### config.mk
export PLATFORM = asap7
export DESIGN_NAME = mas_mul_share_arb_flat
export DESIGN_NICKNAME = d
export VERILOG_FILES = /design/src/rtl/mas_mul_share_arb_if.sv /design/src/rtl/mas_mul_share_arb.sv /design/src/flat_wrapper.sv
export SDC_FILE = /design/constraint.sdc
export NUM_CORES = 1
export LEC_CHECK = 0
export ABC_AREA = 1
export BUFFER_PORTS_ARGS = -buffer_cell BUFx2_ASAP7_75t_R
export CAP_MARGIN = 40
export CORE_MARGIN = 2
export CORE_UTILIZATION = 47
export CORNER = WC
export CTS_CLUSTER_DIAMETER = 15
export DETAILED_ROUTE_END_ITERATION = 6
export PLACE_DENSITY = 0.85
export SLEW_MARGIN = 15
export SYNTH_ARGS = -nofsm -noshare
export SYNTH_HDL_FRONTEND = slang
export SYNTH_SLANG_ARGS = --single-unit
### constraint.sdc
# times in ps, capacitances in fF
create_clock -name clk -period 1065 [get_ports clk]
set_input_delay 266.25 -clock clk [delete_from_list [all_inputs] [get_ports clk]]
set_output_delay 266.25 -clock clk [all_outputs]
set_load 1 [all_outputs]
### src/rtl/mas_mul_share_arb_if.sv
// rtl/mas_mul_share_arb_if.sv - requester, core and response bundle for the shared multiplier arbiter
interface mas_mul_share_arb_if #(
  parameter int NREQ = 4,
  parameter int IDW  = 2
);
  logic [NREQ-1:0]    req_valid;
  logic [NREQ-1:0]    req_ready;
  logic [NREQ*32-1:0] req_in1;
  logic [NREQ*32-1:0] req_in2;
  logic [31:0]        mul_in1;
  logic [31:0]        mul_in2;
  logic [63:0]        mul_res;
  logic               rsp_valid;
  logic [IDW-1:0]     rsp_id;
  logic [63:0]        rsp_res;
  logic               busy;
  logic [IDW+1:0]     inflight;

  modport slave (
    input  req_valid, req_in1, req_in2, mul_res,
    output req_ready, mul_in1, mul_in2, rsp_valid, rsp_id, rsp_res, busy, inflight
  );

  modport master (
    output req_valid, req_in1, req_in2, mul_res,
    input  req_ready, mul_in1, mul_in2, rsp_valid, rsp_id, rsp_res, busy, inflight
  );
endinterface

### src/rtl/mas_mul_share_arb.sv
// rtl/mas_mul_share_arb.sv - round-robin arbiter time-sharing one pipelined 32x32 multiplier core
module mas_mul_share_arb #(
  parameter int NREQ    = 4,
  parameter int MUL_LAT = 2,
  parameter int IDW     = 2
) (
  input logic clk,
  input logic rst,
  mas_mul_share_arb_if.slave bus
);
  localparam logic [IDW+1:0] inf_one = 1;

  logic [IDW-1:0]  ptr;
  logic [IDW-1:0]  idx;
  logic [IDW-1:0]  gnt_id;
  logic [IDW-1:0]  ptr_nxt;
  logic            found;
  logic            fire;
  logic [NREQ-1:0] grant;
  logic [31:0]     win_in1;
  logic [31:0]     win_in2;
  logic [31:0]     mul_in1_q;
  logic [31:0]     mul_in2_q;
  logic [MUL_LAT:0] tag_vld;
  logic [IDW-1:0]  tag_id [MUL_LAT+1];
  logic [IDW+1:0]  inflight_q;

  // Scan from ptr with wrap; first requester found wins.
  always_comb begin
    found   = 1'b0;
    gnt_id  = '0;
    idx     = '0;
    grant   = '0;
    win_in1 = '0;
    win_in2 = '0;
    for (int k = 0; k < NREQ; k++) begin
      idx = IDW'((int'(ptr) + k) % NREQ);
      if (!found && bus.req_valid[idx]) begin
        found  = 1'b1;
        gnt_id = idx;
      end
    end
    for (int j = 0; j < NREQ; j++) begin
      if (found && gnt_id == IDW'(j)) begin
        grant[j] = ~rst;
        win_in1  = bus.req_in1[32*j +: 32];
        win_in2  = bus.req_in2[32*j +: 32];
      end
    end
  end

  assign fire    = found && !rst;
  assign ptr_nxt = (gnt_id == IDW'(NREQ-1)) ? '0 : gnt_id + IDW'(1);

  always_ff @(posedge clk) begin
    if (rst) begin
      ptr        <= '0;
      mul_in1_q  <= '0;
      mul_in2_q  <= '0;
      tag_vld    <= '0;
      inflight_q <= '0;
      for (int s = 0; s <= MUL_LAT; s++) tag_id[s] <= '0;
    end else begin
      if (fire) begin
        ptr       <= ptr_nxt;
        mul_in1_q <= win_in1;
        mul_in2_q <= win_in2;
        tag_id[0] <= gnt_id;
      end
      // Stage 0 covers the operand register, the rest track the core latency.
      tag_vld <= {tag_vld[MUL_LAT-1:0], fire};
      for (int s = 1; s <= MUL_LAT; s++) tag_id[s] <= tag_id[s-1];
      case ({fire, tag_vld[MUL_LAT]})
        2'b10:   inflight_q <= inflight_q + inf_one;
        2'b01:   inflight_q <= inflight_q - inf_one;
        default: inflight_q <= inflight_q;
      endcase
    end
  end

  assign bus.req_ready = grant;
  assign bus.mul_in1   = mul_in1_q;
  assign bus.mul_in2   = mul_in2_q;
  assign bus.rsp_valid = tag_vld[MUL_LAT];
  assign bus.rsp_id    = tag_id[MUL_LAT];
  assign bus.rsp_res   = tag_vld[MUL_LAT] ? bus.mul_res : 64'd0;
  assign bus.inflight  = inflight_q;
  assign bus.busy      = (inflight_q != '0);
endmodule

### src/flat_wrapper.sv
// flat-port wrapper written by rule: the top's interface ports become plain ports
module mas_mul_share_arb_flat 
#(
  parameter int NREQ    = 4,
  parameter int MUL_LAT = 2,
  parameter int IDW     = 2
)
  (clk, rst, bus_req_valid, bus_req_in1, bus_req_in2, bus_mul_res, bus_req_ready, bus_mul_in1, bus_mul_in2, bus_rsp_valid, bus_rsp_id, bus_rsp_res, bus_busy, bus_inflight);
  mas_mul_share_arb_if #(.NREQ(NREQ), .IDW(IDW)) bus_i ();
  input logic clk;
  input logic rst;
  input wire logic [$bits(bus_i.req_valid)-1:0] bus_req_valid;
  input wire logic [$bits(bus_i.req_in1)-1:0] bus_req_in1;
  input wire logic [$bits(bus_i.req_in2)-1:0] bus_req_in2;
  input wire logic [$bits(bus_i.mul_res)-1:0] bus_mul_res;
  output wire logic [$bits(bus_i.req_ready)-1:0] bus_req_ready;
  output wire logic [$bits(bus_i.mul_in1)-1:0] bus_mul_in1;
  output wire logic [$bits(bus_i.mul_in2)-1:0] bus_mul_in2;
  output wire logic [$bits(bus_i.rsp_valid)-1:0] bus_rsp_valid;
  output wire logic [$bits(bus_i.rsp_id)-1:0] bus_rsp_id;
  output wire logic [$bits(bus_i.rsp_res)-1:0] bus_rsp_res;
  output wire logic [$bits(bus_i.busy)-1:0] bus_busy;
  output wire logic [$bits(bus_i.inflight)-1:0] bus_inflight;
  assign bus_i.req_valid = bus_req_valid;
  assign bus_i.req_in1 = bus_req_in1;
  assign bus_i.req_in2 = bus_req_in2;
  assign bus_i.mul_res = bus_mul_res;
  assign bus_req_ready = bus_i.req_ready;
  assign bus_mul_in1 = bus_i.mul_in1;
  assign bus_mul_in2 = bus_i.mul_in2;
  assign bus_rsp_valid = bus_i.rsp_valid;
  assign bus_rsp_id = bus_i.rsp_id;
  assign bus_rsp_res = bus_i.rsp_res;
  assign bus_busy = bus_i.busy;
  assign bus_inflight = bus_i.inflight;
  mas_mul_share_arb #(.NREQ(NREQ), .MUL_LAT(MUL_LAT), .IDW(IDW)) u_core (.clk(clk), .rst(rst), .bus(bus_i));
endmodule
==> results of run 1 <==
-- stage by stage --
stage | area [sq um] | hold slack [ps] | util (%)
detailed placement | 152.1 | 68.71 | 60.99
global placement | 152.1 | 66.86 | 60.99
floorplan | 120.4 | 66.73 | -
finish | 154.7 | 65.78 | 62.00
global route | 154.7 | 68.35 | 62.00
CTS | 154.0 | 65.16 | 61.74
-- layout by cell type, fill, tap and decap left out --
| cell type | n |
|---|---|
| BUFx2 | 472 |
| NAND3x1 | 258 |
| NAND2x1 | 242 |
| INVx1 | 85 |
| DFFHQNx1 | 79 |
| AND2x2 | 67 |
| OAI21x1 | 51 |
| NOR2x1 | 42 |
| AOI21x1 | 27 |
| AO21x1 | 20 |
| BUFx4 | 9 |
| BUFx5 | 9 |
| AND3x1 | 7 |
| BUFx10 | 4 |
| OA21x2 | 3 |
| BUFx3 | 3 |
| INVx2 | 2 |
| NAND2x2 | 2 |
| AOI22x1 | 2 |
| OAI22x1 | 2 |
| FAx1 | 2 |
| BUFx16f | 2 |
| BUFx6f | 2 |
| OR4x1 | 1 |
| XNOR2x2 | 1 |
| XOR2x2 | 1 |
| NOR3x1 | 1 |
| NOR2x2 | 1 |
| OR3x1 | 1 |
| INVx3 | 1 |
-- worst max-delay path: cells and delay by family --
kind / cells / cell delay, ps
AND/OR/NAND/NOR: 7 / 220
buffers and inverters: 3 / 88
AO/OA/AOI/OAI: 1 / 29
-- path summary, 6_finish.rpt --
check                                from                                   to  slack, ps  depth (start not counted)
max                      bus_req_valid[0]                     bus_req_ready[1]        193                         11
min          u_core.tag_vld[1]$_SDFF_PP0_         u_core.tag_vld[2]$_SDFF_PP0_         66                          1
max reg2reg    u_core.ptr[0]$_SDFFE_PP0P_  u_core.bus.mul_in2[14]$_SDFFE_PP0P_        210                         15
min reg2reg  u_core.tag_vld[1]$_SDFF_PP0_         u_core.tag_vld[2]$_SDFF_PP0_         66                          1
-- kinds of logic after synthesis --
family	synth area share (%)
AO/OA/AOI/OAI	9.750
adder cells (fa/ha/maj)	0.3391
AND/OR/NAND/NOR	61.05
XOR/XNOR	0.2665
buffers and inverters	9.460
flip-flops	19.14
-- cell type report --
| cell class | instances | area share [%] |
|---|---|---|
| Sequential cell | 79 | 14.89 |
| Clock inverter | 1 | 0.04713 |
| Tap cell | 116 | 2.187 |
| Clock buffer | 14 | 1.169 |
| Timing Repair Buffer | 487 | 23.65 |
| Inverter | 87 | 2.479 |
| Multi-Input combinational cell | 731 | 55.57 |
-- flip-flops by register name, indices dropped and copies added, names as in the netlist --
| name | count |
|---|---|
| u_core.bus.inflight | 4 |
| u_core.bus.mul_in1 | 32 |
| u_core.bus.mul_in2 | 32 |
| u_core.ptr | 2 |
| u_core.tag_id | 6 |
| u_core.tag_vld | 3 |
-- routing by layer --
metal | up-vias | global-route usage [%]
M4 | 376 | 7.600
M1 | 3976 | -
M6 | 2 | 0.04479
M2 | 5127 | 21.59
M5 | 6 | 11.10
M3 | 847 | 18.78
M7 | - | 0
==> flow_summary.toml, run 1 <==
[final_layout]
drive_gt1_share_pct = 41.39
syn_to_final_growth_pct = 28.49
seqCellArea_sq_um = 23.04
final_nets = 1723
final_cells = 1515
num_antenna_cells = 0
num-fill-cells = 1356
multi_input_area_sq_um = 85.95

[clock_tree]
insertion_delay_ps = 94
cts_buffers = 9
clock-sinks = 79
cts-root-buf = "BUFx4"
cts_tree = "built"
clk_path_buf_depth = 2
cts_setup_buffers = 0
cts_resized = 0
cts_hold_buf = 0
cts_max_level = 3
cts.clk_slew.worst_paths_ps = 36

[synth]
synthCells = 981
synth.top_cells.by_area = "NAND3x1 34%, DFFHQNx1 19%, NAND2x1 18%"
synthTopCellsByCount = "258 x NAND3x1, 242 x NAND2x1, 86 x INVx1, 79 x DFFHQNx1, 67 x AND2x2"
ys_seq_elements = 79
synth_top_area_share_pct = 34.38
yosysWarnings = 1
synth_most_common_cell = "NAND3x1"
seq_area_frac_synth_pct = 19.14
async_flop_share_pct = 0
synth_nets = 1309
syn_area_sq_um = 120.4
synth_cell_types = 29
ys.flop_type = "DFFHQNx1"
yosysTopAreaCell = "NAND3x1"
syn-mean-instance-area_sq_um = 0.1227

[timing]
finalClockSkew_ps = 6.725
setup_violations = 0
finalWorstPathRequiredPeriod_ps = 872.0
rsz0062_at_grt = "no"
finalSetupTns_ps = 0
tightest_slew_ps = 262.2
hold_viol_final = 0
layout_setup_ws_ps = 193.0
max_freq_mhz = 1147
final_max_slew_viol_count = 0
finalCritPeriodShare_pct = 81.88
max_slew_margin_pct = 18.05

[setup_path]
crit_top_cell = "NAND2x1"
crit_fanout = 5
critPathCaptureType = "output pin"
path_cells = "BUFx2 -> INVx1 -> NAND2x1 -> NAND2x1 -> NAND2x1 -> NOR2x1 -> NAND2x1 -> OAI21x1 -> NOR2x2 -> AND3x1 -> BUFx2"
cp_slowest_cell = "AND3x1"
critPathRequiredTime_ps = 799
critPathMaxStageDelay_ps = 48
cp.arrival_ps = 606
crit_type = "input pin to output pin"
cp-start-kind = "input pin"

[grt]
grt.total_usage_pct = 11.72
grt_pass1_vias = 9914
grt_max_degree = 58
grt-ovfl-total = 0
grt_pass1_wl_um = 5873

[floorplanning]
rows = 58
start_util_pct = 48.25
dieArea_sq_um = 400.1
die_w_um = 20.00
io_pins = 466
core_region_area_sq_um = 249.5
die_y_um = 20.00

[placed_design]
gp_congestion = 0.5896
port_buffers = 465
post-place-cells = 1498
place_ws_ps = 140.3
hpwl_um = 3360

[route]
drt_iter0_drc = 209
vias = 10330
drcViolationCount = 0
m2_length_um = 1186
ant_nets = 0
viasPerCell = 6.821
routed-wl-m4_um = 615
wl_m3_um = 1550
drt_first_pass_iters = 4
wl_um = 4033
avgRoutedWirePerCell_um = 2.662

[worst_hold_path]
hold_path_class = "register to register"

[run]
max_cap_viol_count = 0

[outcome]
status = "complete, no violations"
Power of run 1 is not shown: default switching activity piles up to over one toggle a cycle in this logic, so the estimate is an artifact.
==> inputs of run 2 (changes only) <==
--- a/config.mk
+++ b/config.mk
@@ -9,11 +9,11 @@
 export BUFFER_PORTS_ARGS = -buffer_cell BUFx2_ASAP7_75t_R
 export CAP_MARGIN = 40
 export CORE_MARGIN = 2
-export CORE_UTILIZATION = 47
+export CORE_UTILIZATION = 44
 export CORNER = WC
 export CTS_CLUSTER_DIAMETER = 15
 export DETAILED_ROUTE_END_ITERATION = 6
-export PLACE_DENSITY = 0.85
+export PLACE_DENSITY = 0.83
 export SLEW_MARGIN = 15
 export SYNTH_ARGS = -nofsm -noshare
 export SYNTH_HDL_FRONTEND = slang
==> constraint.sdc (replaced) <==
# times in ps, capacitances in fF
create_clock -name clk -period 761 [get_ports clk]
set_input_delay 190.25 -clock clk [delete_from_list [all_inputs] [get_ports clk]]
set_output_delay 190.25 -clock clk [all_outputs]
set_load 1 [all_outputs]
==> run 2 against run 1 <==
  * Worst hold slack gained 1.8 ps
  * Cell area is 1.9% higher
  * Worst setup slack got worse by 170 ps
  * Sequential share of layout area down 0.28 points
  * Flip-flop and latch count unchanged
  * Global-route usage fell by 0.32 points
  * Non-clock buffer count grew 29
  * Routed wire length rose by 2.3%
  * Via count up 1.6%
  * Critical path depth shrank 2
  * Clock skew down 0.17 ps
  * Cell count rose by 2.2%
==> flow_summary.toml, run 2 (synthesis results as in run 1) <==
[outcome]
status = "complete, no violations"

[setup_path]
cp-start-kind = "register"
r2r_cells = 13
ff2ff_setup_slack_ps = 57
crit_fanout = 7
crit_type = "register to output pin"
cp.arrival_ps = 549
timing.rr.start = "u_core.ptr[0]$_SDFFE_PP0P_"
cp-endpoint = "bus_req_ready[0]"
critPathRequiredTime_ps = 571
crit_start = "u_core.ptr[0]$_SDFFE_PP0P_"
critPathCaptureType = "output pin"
r2r_end = "u_core.bus.mul_in1[21]$_SDFFE_PP0P_"

[floorplanning]
io_pins = 466
dieArea_sq_um = 421.9
core_region_area_sq_um = 266.8
start_util_pct = 45.11
die_w_um = 20.54
die_y_um = 20.54
rows = 60

[clock_tree]
cts_max_level = 3
clk_path_buf_depth = 2
cts_tree = "built"
cts-root-buf = "BUFx4"
insertion_delay_ps = 95
cts_buffers = 9
clock-sinks = 79
cts_hold_buf = 0
cts.clk_slew.worst_paths_ps = 41

[final_layout]
drive_gt1_share_pct = 43.04
final_common_cell = "BUFx2"
syn_to_final_growth_pct = 30.92
num_antenna_cells = 0
layout_common_cells = "488 x BUFx2, 258 x NAND3x1, 240 x NAND2x1, 84 x INVx1, 79 x DFFHQNx1"
final_nets = 1752
final_cells = 1549

[timing]
layout_setup_ws_ps = 21.56
max_slew_margin_pct = 17.25
tightest_slew_ps = 264.8
max_freq_mhz = 1352
final_max_slew_viol_count = 0
finalCritPeriodShare_pct = 97.17
hold_viol_final = 0
rsz0062_at_grt = "yes"
finalClockSkew_ps = 6.555
setup_violations = 0
finalWorstPathRequiredPeriod_ps = 739.4

[route]
ant_nets = 0
drt_iter0_drc = 151
wl_um = 4125
viasPerCell = 6.778
drcViolationCount = 0
vias = 10500
drt_first_pass_iters = 6
avgRoutedWirePerCell_um = 2.663

[worst_hold_path]
hold_start = "u_core.tag_id[0][3]$_SDFF_PN0_"
hold_path_class = "register to register"

[grt]
busiest_layer = "M2"
use_m3_pct = 18.32
grt_pass1_wl_um = 6060
grt_max_degree = 50
grt.total_usage_pct = 11.40
gr-usage-m4_pct = 7.425
use_m2_pct = 21.34
grt_pass1_vias = 10060
grt-ovfl-total = 0

[placed_design]
hpwl_um = 3478
gp_congestion = 0.5992
post-place-cells = 1521
place_ws_ps = 11.51
port_buffers = 465

[run]
max_cap_viol_count = 0
run 2: cell types whose count changed in the layout (fill, tap and decap cells not counted), moves of 4 or more:
cell	delta
BUFx3	+7
BUFx2	+16
BUFx10	-4
BUFx6f	+9
run 2: cell type report:
type	instances	area, sq um
flip-flops and latches	79	23.04
fillers	1399	109.2
multi-input cells	731	86.15
inverters	87	3.849
clock inverters	4	0.5978
repair buffers	516	38.87
clock buffers	12	1.589
well taps	120	3.499
run 2: what timing repair did:
item / 4_1_cts / 5_1_grt
gates cloned: 0 / 1
endpoints found under the setup margin: 4 / 4
resized for setup: 4 / 8
pin swaps: 2 / 9
setup buffers: 1 / 10
run 2: worst min path at each step:
stage	slack (ps)	to	cells after the start
2_1_floorplan	67	u_core.tag_id[0][4]$_SDFF_PN0_	1
3_3_place_gp	68	u_core.tag_id[0][5]$_SDFF_PN0_	1
3_5_place_dp	68	u_core.tag_id[0][5]$_SDFF_PN0_	1
4_1_cts	68	u_core.tag_id[0][5]$_SDFF_PN0_	1
5_1_grt	71	u_core.tag_id[0][5]$_SDFF_PN0_	1
6_report	68	u_core.tag_id[0][5]$_SDFF_PN0_	1
run 2: metrics by stage:
stage	util (%)	TNS (ps)	hold slack (ps)	instance area [sq um]
2_1_floorplan	-	0	66.73	120.4
3_3_place_gp	57.74	0	67.54	154.1
3_5_place_dp	57.74	0	68.31	154.1
4_1_cts	58.62	0	68.00	156.4
5_1_grt	59.07	-5.641	70.84	157.6
6_report	59.07	0	67.56	157.6
run 2: routing by layer:
metal,up-vias,wire length [um]
M1,4035,-
M2,5207,1265
M3,863,1588
M4,388,614
M5,4,657
M6,2,0
M7,-,0
run 2: worst max-delay path, cell delays in order (launching register included):
cell	delay [ps]
DFFHQNx1	111
BUFx6f	45
XNOR2x2	64
OAI21x1	23
NAND2x1	35
AOI21x1	34
NAND2x1	27
AOI21x1	29
AND3x2	52
BUFx3	30
Power of run 2 is left out for the same reason.
==> inputs of run 3 (changes only) <==
--- a/config.mk
+++ b/config.mk
@@ -9,11 +9,12 @@
 export BUFFER_PORTS_ARGS = -buffer_cell BUFx2_ASAP7_75t_R
 export CAP_MARGIN = 40
 export CORE_MARGIN = 2
-export CORE_UTILIZATION = 44
+export CORE_UTILIZATION = 45
 export CORNER = WC
+export CTS_BUF_LIST = BUFx4_ASAP7_75t_R BUFx8_ASAP7_75t_R
 export CTS_CLUSTER_DIAMETER = 15
 export DETAILED_ROUTE_END_ITERATION = 6
-export PLACE_DENSITY = 0.83
+export PLACE_DENSITY = 0.85
 export SLEW_MARGIN = 15
 export SYNTH_ARGS = -nofsm -noshare
 export SYNTH_HDL_FRONTEND = slang
==> run 3 against run 2 <==
  * Cell area decreased by 0.72%
  * Worst hold slack improved by 0.079 ps
  * Global-route usage fell by 0.064 points
  * Clock skew shrank 1.3 ps
==> flow_summary.toml, run 3 (synthesis results as in run 1) <==
[outcome]
status = "complete, no violations"

[final_layout]
syn_to_final_growth_pct = 29.98
drive_gt1_share_pct = 42.48
final_nets = 1746
num_antenna_cells = 0
layout_common_cells = "480 x BUFx2, 258 x NAND3x1, 242 x NAND2x1, 84 x INVx1, 79 x DFFHQNx1"
final_common_cell = "BUFx2"

[clock_tree]
cts_hold_buf = 0
cts_max_level = 3
cts.clk_slew.worst_paths_ps = 39
insertion_delay_ps = 93
clk_path_buf_depth = 2
cts_tree = "built"
cts_buffers = 9
cts-root-buf = "BUFx4"
clock-sinks = 79

[setup_path]
crit_start = "u_core.ptr[0]$_SDFFE_PP0P_"
path_depth = 11
ff2ff_setup_slack_ps = 82
critPathMaxStageDelay_ps = 99
cp-start-kind = "register"
path_buf_inv = 3
cp.arrival_ps = 546
crit_top_cell = "NOR2x1"
r2r_cells = 13
crit_family = "simple AND/OR/NAND/NOR gates"
timing.rr.start = "u_core.ptr[0]$_SDFFE_PP0P_"
path_cells = "BUFx6f -> BUFx2 -> NOR2x1 -> NOR2x1 -> NOR2x1 -> NOR2x1 -> NAND2x1 -> NAND2x1 -> AOI21x1 -> AND3x2 -> BUFx2"
critPathRequiredTime_ps = 571
crit_fanout = 8
cp_slowest_cell = "DFFHQNx1"
crit_type = "register to output pin"
critPathCaptureType = "output pin"
r2r_end = "u_core.bus.mul_in2[4]$_SDFFE_PP0P_"

[floorplanning]
dieArea_sq_um = 414.3
die_w_um = 20.36
rows = 59
core_region_area_sq_um = 258.9
start_util_pct = 46.49
die_y_um = 20.36
io_pins = 466

[grt]
grt_max_degree = 53
grt_pass1_vias = 9935
grt-ovfl-total = 0
grt.total_usage_pct = 11.34
grt_pass1_wl_um = 5827

[timing]
finalSetupTns_ps = 0
hold_viol_final = 0
finalCritPeriodShare_pct = 96.71
layout_setup_ws_ps = 25.02
tightest_slew_ps = 245.0
finalWorstPathRequiredPeriod_ps = 736.0
max_slew_margin_pct = 23.44
final_max_slew_viol_count = 0
finalClockSkew_ps = 5.248
setup_violations = 0
max_freq_mhz = 1359

[route]
vias = 10400
ant_nets = 0
wl_m3_um = 1582
m2_length_um = 1202
drcViolationCount = 0
viasPerCell = 6.751
avgRoutedWirePerCell_um = 2.638
drt_iter0_drc = 156
routed-wl-m4_um = 607
wl_um = 4062
drt_first_pass_iters = 4

[worst_hold_path]
hold_path_class = "register to register"
holdPathStages = 1
hold_start = "u_core.tag_id[0][2]$_SDFF_PN0_"
min_to = "u_core.tag_id[0][4]$_SDFF_PN0_"

[placed_design]
gp_congestion = 0.5911
place_ws_ps = 8.350
port_buffers = 465
hpwl_um = 3430

[run]
max_cap_viol_count = 0
[run 3: cell count changes in the layout (fill, tap and decap cells not counted), sizes merged]
cell | previous run | this run
CKINVDC | 1 | 0
INV | 90 | 93
BUF | 528 | 519
[run 3: per-stage QoR]
stage | hold WS [ps] | area, sq um | std cells | utilization [%]
floorplan | 66.73 | 120.4 | 981 | -
global placement | 66.99 | 153.8 | 1517 | 59.39
detailed placement | 68.14 | 154.2 | 1519 | 59.57
CTS | 66.90 | 155.7 | 1534 | 60.12
global route | 68.90 | 156.5 | 1540 | 60.43
finish | 67.64 | 156.5 | 1540 | 60.43
[run 3: what timing repair did]
| item | in CTS | in global routing |
|---|---|---|
| resized for setup | 3 | 4 |
| setup buffers | 0 | 3 |
| gates cloned | 0 | 1 |
| setup endpoints to repair | 3 | 4 |
| hold endpoints to repair | 0 | 0 |
| pin swaps | 0 | 5 |
[run 3: final cells by class]
| type | count | area (sq um) |
|---|---|---|
| Clock inverter | 6 | 0.4520 |
| Timing Repair Buffer | 510 | 38.78 |
| Clock buffer | 9 | 0.9185 |
| Multi-Input combinational cell | 731 | 85.96 |
| Sequential cell | 79 | 23.04 |
| Inverter | 87 | 3.864 |
| Fill cell | 1307 | 102.5 |
| Tap cell | 118 | 3.441 |
[run 3: worst register-to-register path, stage by stage (launching register included)]
cell      delay, ps
DFFHQNx1         99
BUFx6f           44
XOR2x2           64
OAI21x1          33
NAND2x1          41
AOI21x1          31
AOI22x1          39
BUFx2            41
BUFx3            46
BUFx5            93
NAND3x1          53
NAND2x1          31
OAI21x1          18
NAND2x1          24
[run 3: routing by layer]
metal | part of all wire, % | GRT usage (%)
M2 | 30 | 21.50
M3 | 39 | 18.81
M4 | 15 | 6.563
M5 | 16 | 10.08
M6 | 0 | 0
M7 | 0 | 0
[run 3: worst max path at each step]
stage | end | slack, ps
floorplan | bus_req_ready[0] | 34
global placement | u_core.bus.inflight[3]$_SDFFE_PP0P_ | 14
detailed placement | u_core.bus.inflight[3]$_SDFFE_PP0P_ | 8
CTS | bus_req_ready[0] | 7
global route | bus_req_ready[0] | -0.7
finish | bus_req_ready[0] | 25
Power of run 3 is left out for the same reason.
